`config.mk`:
```
export PLATFORM = ihp-sg13g2
export DESIGN_NAME = lcd_bus_responder
export DESIGN_NICKNAME = d
export VERILOG_FILES = /design/src/rtl/lcd_bus_responder.sv
export SDC_FILE = /design/constraint.sdc
export NUM_CORES = 1
export LEC_CHECK = 0
export BUFFER_PORTS_ARGS = -buffer_cell sg13g2_buf_2
export CAP_MARGIN = 25
export CELL_PAD_IN_SITES_DETAIL_PLACEMENT = 1
export CELL_PAD_IN_SITES_GLOBAL_PLACEMENT = 1
export CORE_ASPECT_RATIO = 1.1
export CORE_MARGIN = 20
export CORE_UTILIZATION = 46
export CTS_BUF_LIST = sg13g2_buf_8 sg13g2_buf_16
export CTS_CLUSTER_SIZE = 7
export DETAILED_ROUTE_END_ITERATION = 10
export GPL_TIMING_DRIVEN = 0
export PLACE_DENSITY = 0.92
export SYNTH_ARGS = -nofsm -noshare
export SYNTH_HDL_FRONTEND = slang
export SYNTH_SLANG_ARGS = --single-unit
```
`constraint.sdc`:
```
create_clock -name mclk -period 1.65 [get_ports mclk]
set_input_delay 0.33 -clock mclk [delete_from_list [all_inputs] [get_ports mclk]]
set_output_delay 0.33 -clock mclk [all_outputs]
set_load 0.02 [all_outputs]
```
`src/rtl/lcd_bus_responder.sv`:
```
// lcd_bus_responder
//   HD44780-compatible responder for the 8-bit parallel LCD bus. Samples E
//   strobes, decodes instructions and data writes, keeps the visible 2x16
//   DDRAM image and answers busy-flag / data reads.
//
//   Ports:
//     mclk, rst          system clock, synchronous active-high reset
//     E, RS, RW, DB_in   LCD bus from the controller (asynchronous to mclk)
//     DB_out, DB_oe      read data and its drive enable
//     lineA, lineB       row 0 / row 1 characters, char i at [8*i+7:8*i]
//     disp_on, two_line  D bit of display control, N bit of function set
//     busy               internal busy flag
//     wr_pulse           one-cycle pulse per accepted write
//     proto_err          sticky protocol-error flag
//
//   Optional feature: define LCD_RESP_BUSY_MODEL_EN to model busy timing
//   (CLEAR_CYCLES / EXEC_CYCLES). Without it every strobe is accepted
//   back-to-back and busy is tied low.
module lcd_bus_responder #(
  parameter int CLEAR_CYCLES = 64,
  parameter int EXEC_CYCLES  = 8
) (
  input  logic         mclk,
  input  logic         rst,
  input  logic         E,
  input  logic         RS,
  input  logic         RW,
  input  logic [7:0]   DB_in,
  output logic [7:0]   DB_out,
  output logic         DB_oe,
  output logic [127:0] lineA,
  output logic [127:0] lineB,
  output logic         disp_on,
  output logic         two_line,
  output logic         busy,
  output logic         wr_pulse,
  output logic         proto_err
);

`ifdef LCD_RESP_BUSY_MODEL_EN
  localparam bit BUSY_MODEL = 1'b1;
`else
  localparam bit BUSY_MODEL = 1'b0;
`endif

  localparam int MAXC = (CLEAR_CYCLES > EXEC_CYCLES) ? CLEAR_CYCLES : EXEC_CYCLES;
  localparam int CW   = $clog2(MAXC + 1);

  typedef enum logic {IDLE, EXEC} state_t;
  state_t state, state_next;
  logic [CW-1:0] cnt, cnt_next;

  logic       e_s1, e_s2, e_d;
  logic       rs_s1, rs_s2, rs_d;
  logic       rw_s1, rw_s2, rw_d;
  logic [7:0] db_s1, db_s2, db_d;

  logic [6:0] addr;
  logic       inc_mode;
  logic       cg_mode;

  logic strobe, in_exec, wr_strobe, data_rd;
  logic accept_wr, accept_rd, violation, is_nop, is_long;

  // Address step with the two-line DDRAM wrap (0x27<->0x40, 0x67<->0x00).
  function automatic logic [6:0] step_addr(input logic [6:0] a, input logic up);
    if (up) begin
      if (a == 7'h27) return 7'h40;
      if (a == 7'h67) return 7'h00;
      return a + 7'd1;
    end
    if (a == 7'h00) return 7'h67;
    if (a == 7'h40) return 7'h27;
    return a - 7'd1;
  endfunction

  function automatic logic addr_valid(input logic [6:0] a);
    return (a <= 7'h27) || ((a >= 7'h40) && (a <= 7'h67));
  endfunction

  // Only the first 16 cells of each row are stored; the rest read as blanks.
  function automatic logic [7:0] char_at(input logic [6:0] a,
                                         input logic [127:0] la,
                                         input logic [127:0] lb);
    if (a[6:4] == 3'b000) return la[{a[3:0], 3'b000} +: 8];
    if (a[6:4] == 3'b100) return lb[{a[3:0], 3'b000} +: 8];
    return 8'h20;
  endfunction

  // Two-flop synchroniser on every bus signal, plus a third stage so that
  // RS/RW/DB line up with the delayed E used for falling-edge detection.
  always_ff @(posedge mclk) begin
    if (rst) begin
      {e_s1, e_s2, e_d}    <= 3'b000;
      {rs_s1, rs_s2, rs_d} <= 3'b000;
      {rw_s1, rw_s2, rw_d} <= 3'b000;
      db_s1 <= 8'h00;
      db_s2 <= 8'h00;
      db_d  <= 8'h00;
    end else begin
      e_s1  <= E;     e_s2  <= e_s1;  e_d  <= e_s2;
      rs_s1 <= RS;    rs_s2 <= rs_s1; rs_d <= rs_s2;
      rw_s1 <= RW;    rw_s2 <= rw_s1; rw_d <= rw_s2;
      db_s1 <= DB_in; db_s2 <= db_s1; db_d <= db_s2;
    end
  end

  assign strobe    = e_d & ~e_s2;
  assign in_exec   = (state == EXEC);
  assign wr_strobe = strobe & ~rw_d;
  assign data_rd   = strobe & rw_d & rs_d;
  // Status reads are always allowed; writes and data reads collide with busy.
  assign violation = BUSY_MODEL & in_exec & (wr_strobe | data_rd);
  assign accept_wr = wr_strobe & ~in_exec;
  assign accept_rd = data_rd & ~in_exec;
  assign is_nop    = ~rs_d & (db_d == 8'h00);
  assign is_long   = ~rs_d & (db_d[7:2] == 6'd0) & (db_d[1:0] != 2'd0);
  assign busy      = BUSY_MODEL & in_exec;
  assign DB_oe     = e_s2 & rw_s2;

  always_ff @(posedge mclk) begin
    if (rst) begin
      state <= IDLE;
      cnt   <= '0;
    end else begin
      state <= state_next;
      cnt   <= cnt_next;
    end
  end

  // Counter is loaded with N-1 so busy stays high for exactly N cycles.
  always_comb begin
    state_next = state;
    cnt_next   = cnt;
    case (state)
      IDLE: begin
        if (BUSY_MODEL && accept_wr && !is_nop) begin
          state_next = EXEC;
          cnt_next   = is_long ? CW'(CLEAR_CYCLES - 1) : CW'(EXEC_CYCLES - 1);
        end
      end
      EXEC: begin
        if (cnt == '0) state_next = IDLE;
        else           cnt_next   = cnt - CW'(1);
      end
      default: state_next = IDLE;
    endcase
  end

  always_ff @(posedge mclk) begin
    if (rst) begin
      lineA     <= {16{8'h20}};
      lineB     <= {16{8'h20}};
      addr      <= 7'h00;
      inc_mode  <= 1'b1;
      cg_mode   <= 1'b0;
      disp_on   <= 1'b0;
      two_line  <= 1'b0;
      DB_out    <= 8'h00;
      wr_pulse  <= 1'b0;
      proto_err <= 1'b0;
    end else begin
      wr_pulse <= 1'b0;
      if (e_s2 && rw_s2) DB_out <= rs_s2 ? char_at(addr, lineA, lineB) : {busy, addr};
      if (violation) proto_err <= 1'b1;
      if (accept_rd) addr <= step_addr(addr, inc_mode);
      if (accept_wr) begin
        wr_pulse <= 1'b1;
        if (rs_d) begin
          // In CG mode the character is dropped but the cursor still moves.
          if (!cg_mode) begin
            if (addr[6:4] == 3'b000)      lineA[{addr[3:0], 3'b000} +: 8] <= db_d;
            else if (addr[6:4] == 3'b100) lineB[{addr[3:0], 3'b000} +: 8] <= db_d;
          end
          addr <= step_addr(addr, inc_mode);
        end else begin
          casez (db_d)
            8'b1???????: begin
              cg_mode <= 1'b0;
              if (addr_valid(db_d[6:0])) addr <= db_d[6:0];
              else begin
                addr      <= 7'h00;
                proto_err <= 1'b1;
              end
            end
            8'b01??????: cg_mode  <= 1'b1;
            8'b001?????: two_line <= db_d[3];
            8'b0001????: if (!db_d[3]) addr <= step_addr(addr, db_d[2]);
            8'b00001???: disp_on  <= db_d[2];
            8'b000001??: inc_mode <= db_d[1];
            8'b0000001?: addr     <= 7'h00;
            8'b00000001: begin
              lineA    <= {16{8'h20}};
              lineB    <= {16{8'h20}};
              addr     <= 7'h00;
              inc_mode <= 1'b1;
            end
            default: proto_err <= 1'b1;
          endcase
        end
      end
    end
  end

endmodule

```
# == Yosys cells after proc, flatten, opt, wreduce, memory -nomap -nowiden ==
# Index checks and enable logic that the tools add are counted.
# classes
shift,4
mux,139
eq_ne,16
n_reduce_logical,20
n_lt_le_gt_ge,3
n_bitwise,13
n_addsub,4
# op_table
operator,n
128-bit two-way mux,8
128-bit bitwise mux,2
128-bit by 8-bit indexed part select with 8-bit output,2
7-bit two-way mux,35
"8-bit by 9-bit variable shift with 128-bit output, first input constant",1
8-bit by 9-bit indexed part select with 128-bit output,1
1-bit two-way mux,85
8-bit two-way mux,5
7-bit case mux with 3 select lines,1
"7-bit equality test, second input constant",2
7-bit logical NOT,2
"7-bit by 1-bit subtractor with 7-bit output, second input constant",2
3-bit AND reduction,4
7-bit negator with 9-bit output,1
"8-bit by 1-bit equality test with 1-bit output, second input constant",1
4-bit AND reduction,2
"7-bit by 1-bit adder with 7-bit output, second input constant",1
1-bit bitwise AND,7
"7-bit by 1-bit equality test with 1-bit output, second input constant",1
"7-bit by 6-bit equality test with 1-bit output, second input constant",1
"7-bit greater-or-equal comparator, second input constant",1
"7-bit by 6-bit <= comparator with 1-bit output, second input constant",1
"7-bit <= comparator, second input constant",1
7-bit OR reduction,1
17 further kinds,31
# word_totals
in_bits,13
out_inout_bits,270
register_bits,318
wordCells,223

# == Depth between registers and ports, before layout ==
# Gate-level depths: netlist (run 1).
# logic_depth
depth_word,27
ltp_mapped,11

# == Least setup slack after synthesis (run 1) ==
# Ideal clock, no wire load.
# synth_path
kind,reg-to-reg
from,register addr[1]
to,register DB_out[4]
stages_incl_launch_ff,10
setup_ns,0.122
arrival_time_ns,1.231
setup_slack_ns,0.297
n_path_buf,4
cell_sequence,dfrbpq_1 buf_2 buf_8 buf_4 buf_4 mux4_1 a221oi_1 nand4_1 o21ai_1 nand2_1
# synth_between
elab_chain_cells,6
word_cells_on_any_way,7
classes_between,shift (2); mux (5)
# synth_lines
element,line,rtl
from (decl),58,logic [6:0] addr;
from (signal assigned),166,"if (accept_rd) addr <= step_addr(addr, inc_mode);"
from (signal assigned),175,"addr <= step_addr(addr, inc_mode);"
from (signal assigned),180,if (addr_valid(db_d[6:0])) addr <= db_d[6:0];
128-bit by 8-bit indexed part select with 8-bit output,85,"if (a[6:4] == 3'b000) return la[{a[3:0], 3'b000} +: 8];"
8-bit two-way mux,85,
8-bit two-way mux,86,"if (a[6:4] == 3'b100) return lb[{a[3:0], 3'b000} +: 8];"
8-bit two-way mux,87,return 8'h20;
8-bit two-way mux *,86,
8-bit two-way mux *,164,"if (e_s2 && rw_s2) DB_out <= rs_s2 ? char_at(addr, lineA, lineB) : {busy, addr};"
to (signal assigned),164,
to (decl),29,"output logic [7:0] DB_out,"
# Every way passes the cells marked *; elsewhere a longest branch is shown, timed or not. The select of a mux whose other input is x is not followed.
# A chain may end at the register's enable or synchronous reset.

# == Final worst setup path (run 1) ==
# layout_path
from,register addr[0]
to,register lineB[87]
# layout_between
elab_chain_cells,7
word_cells_on_any_way,8
classes_between,add/sub (1); shift (2); mux (5)
# layout_lines
element,line,rtl
7-bit negator with 9-bit output *,173,"else if (addr[6:4] == 3'b100) lineB[{addr[3:0], 3'b000} +: 8] <= db_d;"
8-bit by 9-bit indexed part select with 128-bit output or 8-bit by 9-bit variable shift with 128-bit output (tied branches),173,
128-bit bitwise mux *,173,
128-bit two-way mux *,173,
128-bit two-way mux *,172,"if (addr[6:4] == 3'b000) lineA[{addr[3:0], 3'b000} +: 8] <= db_d;"
128-bit two-way mux *,171,if (!cg_mode) begin
128-bit two-way mux *,169,if (rs_d) begin
to (signal assigned),153,lineB <= {16{8'h20}};
to (signal assigned),194,lineB <= {16{8'h20}};
to (decl),32,"output logic [127:0] lineB,"
# Marked as above.

==> flow_summary.ini, run 1 <==
[timing]
setup_ws_ns = -0.254
worst_slew_pin_slew_ns = 0.376
setup_viol = 244
slew_violations = 0
slew_headroom_pct = 85.0
fmax_mhz = 525
hold_ws_ns = 0.146
drv_fanout = 0
skew_ns = 0.0251
hold_viol = 0
finalCritPeriodShare_pct = 115
rsz0062_at_grt = true
layout_min_cycle_time_ns = 1.90

[die]
ios = 283
die_w_um = 292
initial_utilization_pct = 47.0
die-area_mm2 = 0.0929
num_rows = 72
die_h_um = 318
core-area_mm2 = 0.0686
tapCellCount = 0

[logic_synthesis]
yosysWarnings = 1
synth_comb_area_leader = simple AND/OR/NAND/NOR gates
synth-xor-area-share_pct = 0.585
syn_area_per_cell_um2 = 16.4
synthMuxAreaShare_pct = 9.08
syn-instance-count = 1970
ys_seq_elements = 318
synthSimpleGateAreaFrac_pct = 23.4
seq_area_frac_synth_pct = 48.3
synth_compound_area_share_pct = 10.3
synth_ff_type = dfrbpq_1
synth_cell_types = 39
syn_area_mm2 = 0.0323

[finish]
finalNetCount = 2856
diodes = 0
finalNonFillerCells = 2844
drive_gt1_share_pct = 28.7
synthToLayoutAreaGrowth_pct = 39.1
fill_cells = 4345
layout_commonest_cell = buf_2
final_cell_mix = buf_2, nand2_1, tiehi

[outcome]
status = complete, but fails checks
violations = setup timing

[setup_path]
critPathArrivalTime_ns = 2.09
cp_max_fo = 8
crit_chain = buf_8 -> buf_16 -> inv_1 -> nand2_1 -> o21ai_1 -> buf_1 -> and2_1 -> buf_4 -> nand2_1 -> a21oi_1
startpoint_type = flip-flop
path_common_cell = nand2_1
slowest_stage = nand2_1
rrSetupSlack_ns = -0.25
cp_slowest_stage_delay_ns = 0.31
worstSetupPathType = flip-flop to flip-flop
end_kind = flip-flop
cp.required_ns = 1.84

[grt]
antenna_found_initial = 0
overflow = 0
gr-max-usage-layer = Metal2
use_metal2_pct = 45.5
first_global_vias = 19500
grt_util_metal3_pct = 27.7
grt_max_degree = 9
grt_first_pass_wirelength_um = 195000
track_usage_pct = 19.6
metal4_usage_pct = 7.43

[clock_network]
numCtsBuffers = 55
clock-root-buffer = buf_8
cts_tree = done
cts_sinks = 318
ctsHoldBuffers = 0
cts_buffer_depth = 3
insertion_delay_ns = 0.35
clkTransAtPathRegs_ns = 0.03
htreeDepth = 3

[route]
antenna_left = 0
via_per_inst = 7.94
drt-initial-drc-count = 3526
wl_per_cell_um = 57.2
num_vias = 22600
drc = 0
drt_pass1_iterations = 5
drt_wl_total_um = 163000

[pwr]
leakagePower_uw = 1.49
power_uw = 18700
vdd_drop_max_mv = 16.8
p_per_area_mw_per_mm2 = 416

[placement]
dp_hpwl_um = 98600
dp.cells = 2681
gp_congestion = 0.626
portBuffers = 281

[flow_run]
maxCapViolCount = 0

[hold_path]
hold_path_class = input port to flip-flop
-- flip-flops by register name, summed over array words and instances, names as in the netlist, 7 cells and up --
name	count
db_s1	8
db_s2	8
DB_out	8
lineB	128
lineA	128
db_d	8
cnt	7
addr	7
-- worst max-delay path: cells and delay by family, from the launching register on --
| family | cells | cell delay [ns] |
|---|---|---|
| flip-flops | 1 | 0.21 |
| AO/OA/AOI/OAI | 2 | 0.36 |
| AND/OR/NAND/NOR | 3 | 0.57 |
| buffers and inverters | 5 | 0.61 |
-- synth_stat cells, drive strengths merged (12+ instances only) --
library cell,instances,area share (%)
a21oi,225,6.4
or2,28,0.79
nor2b,44,1.2
nor3,17,0.50
nand3,121,3.4
nand2,431,9.8
buf,226,7.7
o21ai,68,1.9
nor2,143,3.2
and2,51,1.4
inv,33,0.56
dfrbpq,318,48
mux2,48,2.7
nand2b,48,1.3
a221oi,12,0.54
mux4,54,6.4
nand4,17,0.57
a22oi,32,1.1
-- routing by layer --
layer,share of wire [%],vias to the layer above,wire (µm)
Metal1,-,8374,-
Metal2,40,10900,65600
Metal3,37,2932,60700
Metal4,21,375,33400
Metal5,1.9,-,3030
-- cell type report --
class	count	area, µm²	area share, %
sequential	318	15600	34.7
multi-input combinational	1391	14800	33.0
timing repair buffer	511	6300	14.0
buffer	214	3260	7.26
clock buffer	57	2390	5.32
tie	319	2320	5.16
inverter	33	194	0.433
clock inverter	1	10.9	0.0243
-- metrics by stage --
| step | setup WS, ns | setup TNS (ns) | util, % | cell area [µm²] |
|---|---|---|---|---|
| 2_1_floorplan | 0.297 | 0 | - | 34600 |
| 3_3_place_gp | -0.382 | -2.42 | 54.1 | 37100 |
| 3_5_place_dp | -1.35 | -167.46 | 55.3 | 37900 |
| 4_1_cts | -0.0400 | -0.0646 | 61.4 | 42100 |
| 5_1_grt | -0.255 | -26.34 | 65.4 | 44900 |
| 6_report | -0.254 | -16.16 | 65.4 | 44900 |
-- where the power goes --
group / internal (µW) / switching (µW) / total (µW)
Sequential: 10400 / 14.3 / 10400
Combinational: 277 / 584 / 862
Clock: 4610 / 2800 / 7410
Total: 15300 / 3400 / 18700
-- final timing paths --
path	startpoint	to	cells past startpoint
worst max-delay path	addr[0]	lineB[87]	10
worst min-delay path	DB_in[0]	db_s1[0]	2
worst max register to register	addr[0]	lineB[87]	10
worst min register to register	db_s1[1]	db_s2[1]	1
-- kinds of logic (layout without fill, tap and decap cells) --
family,Yosys count,in the layout
AND/OR/NAND/NOR,929,929
buffers and inverters,259,816
multiplexers,102,102
other,2,319
XOR/XNOR,13,13
AO/OA/AOI/OAI,347,347
flip-flops,318,318
-- what timing repair did --
action                     in CTS  in global routing
setup endpoints to repair     271                272
resized for setup             213                345
gates cloned                    0                  0
setup buffers                  42                 76
pin swaps                      35                 89
No activity file was read; power rests on OpenSTA's default activity.
==> run 2: changes to the inputs <==
Settings changed: BUFFER_PORTS_ARGS -buffer_cell sg13g2_buf_2 to unset, CORE_UTILIZATION 46 to 48, DONT_BUFFER_PORTS set to 1, PLACE_DENSITY 0.92 to 0.89, SLEW_MARGIN set to 10, TNS_END_PERCENT set to 20.
==> flow_summary.ini, run 2 (synthesis results as in run 1) <==
[outcome]
status = complete, but fails checks
violations = setup timing

[placement]
dp_slack_ns = -1.51
placed_area_mm2 = 0.0354
gp_congestion = 0.570
portBuffers = 0
dp_hpwl_um = 96900

[timing]
worst_slew_pin_slew_ns = 0.448
setup_ws_ns = -0.179
layout_min_cycle_time_ns = 1.83
slew_headroom_pct = 82.1
finalCritPeriodShare_pct = 111
hold_viol = 0
setup_viol = 161
slew_violations = 0
rsz0062_at_grt = true
skew_ns = 0.0196
fmax_mhz = 547
drv_fanout = 0

[finish]
largestRegisters = lineA (128), lineB (128)
finalNetCount = 2547
diodes = 0
stdcell_area_mm2 = 0.0409
finish.utilization_pct = 61.7
layout_commonest_cell = nand2_1
drive_gt1_share_pct = 15.0
fill_cells = 4177
synthToLayoutAreaGrowth_pct = 26.7
final_cell_mix = nand2_1, tiehi, dfrbpq_1

[grt]
overflow = 0
track_usage_pct = 18.3
antenna_found_initial = 0
grt_max_degree = 9
first_global_vias = 17300
grt_first_pass_wirelength_um = 173000

[hold_path]
hold_path_class = input port to flip-flop

[clock_network]
numCtsBuffers = 55
insertion_delay_ns = 0.35
htreeDepth = 3
cts_sinks = 318
clock-root-buffer = buf_8
cts_tree = done
clkTransAtPathRegs_ns = 0.03
cts_buffer_depth = 3

[pwr]
switching_share_pct = 17.0
vdd_drop_max_mv = 10.6
power_frac_comb_pct = 4.2
p_per_area_mw_per_mm2 = 449
p_int_uw = 15200
clock_power_share_pct = 39.2
switching_power_uw = 3130
power_frac_seq_pct = 56.6
leakagePower_uw = 1.59

[setup_path]
startpoint_type = flip-flop
cp_max_fo = 7
worstSetupPathType = flip-flop to flip-flop
end_kind = flip-flop
critPathArrivalTime_ns = 2.03
crit_chain = buf_16 -> buf_16 -> buf_16 -> buf_16 -> buf_16 -> buf_16 -> buf_2 -> mux4_1 -> a22oi_1 -> nand4_1 -> buf_2 -> o21ai_1 -> nand2_1
slowest_stage = mux4_1
cp.required_ns = 1.85
path_common_cell = buf_16
cp_slowest_stage_delay_ns = 0.33

[die]
ios = 283
die-area_mm2 = 0.0896
tapCellCount = 0
num_rows = 71
initial_utilization_pct = 48.7
die_h_um = 312
die_w_um = 287
core-area_mm2 = 0.0662

[route]
num_vias = 19600
metal2_length_um = 58600
wl_per_cell_um = 54.9
drt_pass1_iterations = 5
drt_wl_total_um = 139000
drt-initial-drc-count = 2573
drc = 0
routed-wl-metal3_um = 55000
antenna_left = 0
wl_metal4_um = 24000
via_per_inst = 7.73

[flow_run]
maxCapViolCount = 0
## run 2: repair_timing
item / 4_1_cts / 5_1_grt
setup buffers: 35 / 47
hold buffers: 0 / 0
endpoints found under the setup margin: 271 / 266
gates resized for setup: 209 / 138
pin swaps: 27 / 45
## run 2: layout make-up
class / count / area, µm² / share of cell area, %
Inverter: 33 / 183 / 0.448
Multi-Input combinational cell: 1391 / 14300 / 35.0
Clock inverter: 1 / 10.9 / 0.0266
Sequential cell: 318 / 15600 / 38.1
Tie cell: 319 / 2320 / 5.66
Timing Repair Buffer: 195 / 2990 / 7.31
Clock buffer: 57 / 2390 / 5.84
Buffer: 221 / 3080 / 7.54
## run 2: per-layer routing
| layer | GRT usage [%] | share of wire (%) |
|---|---|---|
| Metal2 | 42.2 | 42 |
| Metal4 | 5.65 | 17 |
| Metal3 | 26.9 | 40 |
| Metal5 | 0.190 | 1.0 |
## run 2: worst max-delay path, delay by kind of cell (launching register included)
family / cells / cell delay, ns
flip-flops: 1 / 0.25
AND/OR/NAND/NOR: 2 / 0.18
buffers and inverters: 8 / 0.68
AO/OA/AOI/OAI: 2 / 0.23
multiplexers: 1 / 0.33
## run 2: final timing paths
| path | start | to | slack, ns | cells past startpoint |
|---|---|---|---|---|
| worst max-delay path | addr[1] | DB_out[0] | -0.18 | 13 |
| worst min-delay path | DB_in[2] | db_s1[2] | 0.09 | 1 |
| worst max register to register | addr[1] | DB_out[0] | -0.18 | 13 |
| worst min register to register | db_s2[5] | db_d[5] | 0.26 | 1 |
## run 2: metrics by stage
stage / total power, µW / instances / hold WS (ns) / setup TNS, ns
2_1_floorplan: 10800 / 2287 / 0.246 / 0
3_3_place_gp: 11000 / 2287 / 0.253 / -2.91
3_5_place_dp: 11000 / 2400 / 0.255 / -166.53
6_report: 18400 / 2535 / 0.0866 / -8.00
4_1_cts: 18100 / 2491 / 0.0524 / -0.205
5_1_grt: 18600 / 2535 / 0.0359 / -15.62
## run 2: power by group through the flow
stage                     sequential, µW  combinational (µW)  clock (µW)
after floorplan                    10500                 351           0
final                              10400                 776        7190
after detailed placement           10500                 577           0
after global routing               10400                 796        7390
after global placement             10500                 510           0
after CTS                          10400                 656        7020
==> run 3: changes to the inputs <==
Settings changed: CTS_BUF_LIST sg13g2_buf_8 sg13g2_buf_16 to sg13g2_buf_8, CTS_CLUSTER_SIZE 7 to 8.
==> flow_summary.ini, run 3 (synthesis results as in run 1) <==
[outcome]
status = complete, but fails checks
violations = setup timing

[grt]
first_global_vias = 17000
grt_first_pass_wirelength_um = 167000
track_usage_pct = 17.6
grt_max_degree = 9
overflow = 0
antenna_found_initial = 0

[placement]
portBuffers = 0
dp_hpwl_um = 96900
dp.cells = 2400
dp_slack_ns = -1.51
gp_congestion = 0.570

[finish]
seqCellArea_mm2 = 0.0156
final_cell_mix = nand2_1, tiehi, dfrbpq_1
multi_input_area_mm2 = 0.0142
diodes = 0
layout_commonest_cell = nand2_1
finalNetCount = 2542
drive_gt1_share_pct = 13.7
fill_cells = 4333
synthToLayoutAreaGrowth_pct = 21.7
largestRegisters = lineA (128), lineB (128)
finalNonFillerCells = 2528
finish.utilization_pct = 59.3

[die]
initial_utilization_pct = 48.7
die-area_mm2 = 0.0896
die_h_um = 312
num_rows = 71
tapCellCount = 0
die_w_um = 287
ios = 283
core-area_mm2 = 0.0662

[setup_path]
end_kind = flip-flop
cp_max_fo = 7
startpoint_type = flip-flop
critPathArrivalTime_ns = 2.01
cp.required_ns = 1.83
worstSetupStartpoint = addr[1]
worstSetupPathType = flip-flop to flip-flop
r2r-start = addr[1]

[timing]
hold_viol = 0
fmax_mhz = 545
slew_violations = 0
skew_ns = 0.0154
layout_min_cycle_time_ns = 1.83
finalCritPeriodShare_pct = 111
setup_ws_ns = -0.185
drv_fanout = 0
worst_slew_pin_slew_ns = 0.338
slew_headroom_pct = 86.5
rsz0062_at_grt = true
setup_viol = 38

[route]
via_per_inst = 7.45
drc = 0
highest_layer = Metal5
metal2_length_um = 56400
drt_pass1_iterations = 7
wl_per_cell_um = 52.2
drt-initial-drc-count = 2166
wl_metal4_um = 21500
routed-wl-metal3_um = 52600
num_vias = 18800
drt_wl_total_um = 132000
antenna_left = 0

[pwr]
clock_power_share_pct = 27.8
leakagePower_uw = 1.64
power_frac_comb_pct = 4.9
switching_power_uw = 2600
p_per_area_mw_per_mm2 = 392
p_int_uw = 12800
power_frac_seq_pct = 67.3
vdd_drop_max_mv = 6.22
switching_share_pct = 16.9

[hold_path]
hold_path_class = input port to flip-flop
hp-start = DB_in[7]

[clock_network]
clkTransAtPathRegs_ns = 0.04
numCtsBuffers = 49
insertion_delay_ns = 0.31
cts_buffer_depth = 3
ctsHoldBuffers = 0
clock-root-buffer = buf_8
htreeDepth = 3
cts_tree = done
cts_sinks = 318

[flow_run]
maxCapViolCount = 0
run 3: final cells by class:
class,instances,area share (%)
Multi-Input combinational cell,1391,36.3
Tie cell,319,5.90
Clock buffer,49,2.94
Timing Repair Buffer,200,7.17
Buffer,217,7.52
Clock inverter,1,0.0185
Sequential cell,318,39.7
Inverter,33,0.471
run 3: power by group through the flow:
stage,Sequential [µW],Clock (µW),Combinational [µW]
3_5_place_dp,10500,0,577
2_1_floorplan,10500,0,351
6_report,10400,4280,750
5_1_grt,10400,4480,778
3_3_place_gp,10500,0,510
4_1_cts,10400,4150,654
run 3: path summary, 6_finish.rpt:
check / endpoint / slack, ns / cells after the start
worst max-delay path: DB_out[4] / -0.18 / 11
worst min-delay path: db_s1[7] / 0.11 / 1
worst max register to register: DB_out[4] / -0.18 / 11
worst min register to register: db_d[5] / 0.26 / 1
run 3: per-stage QoR:
stage | hold slack, ns | setup TNS [ns] | cell area [µm²] | total power (µW)
6_report | 0.114 | -1.23 | 39300 | 15400
5_1_grt | 0.0733 | -3.50 | 39300 | 15600
3_3_place_gp | 0.253 | -2.91 | 34600 | 11000
2_1_floorplan | 0.246 | 0 | 34600 | 10800
4_1_cts | 0.0863 | -0.369 | 38400 | 15200
3_5_place_dp | 0.255 | -166.53 | 35400 | 11000
run 3: worst max-delay path, stage by stage (launching register included):
cell,delay (ns)
dfrbpq_2,0.25
buf_16,0.10
buf_16,0.08
buf_16,0.08
buf_16,0.08
buf_16,0.08
buf_16,0.07
mux4_1,0.16
a221oi_1,0.24
nand4_1,0.29
o21ai_1,0.18
nand2_1,0.08
run 3: timing repair:
item | CTS | global route
pin swaps | 32 | 45
setup buffers | 36 | 52
endpoints found under the setup margin | 271 | 264
gates resized for setup | 211 | 100
run 3: metal layers:
layer   vias to the layer above  GRT usage [%]
Metal1                     7752              -
Metal2                     9117           40.5
Metal3                     1815           26.3
Metal4                      162           5.15
Metal5                        -          0.159
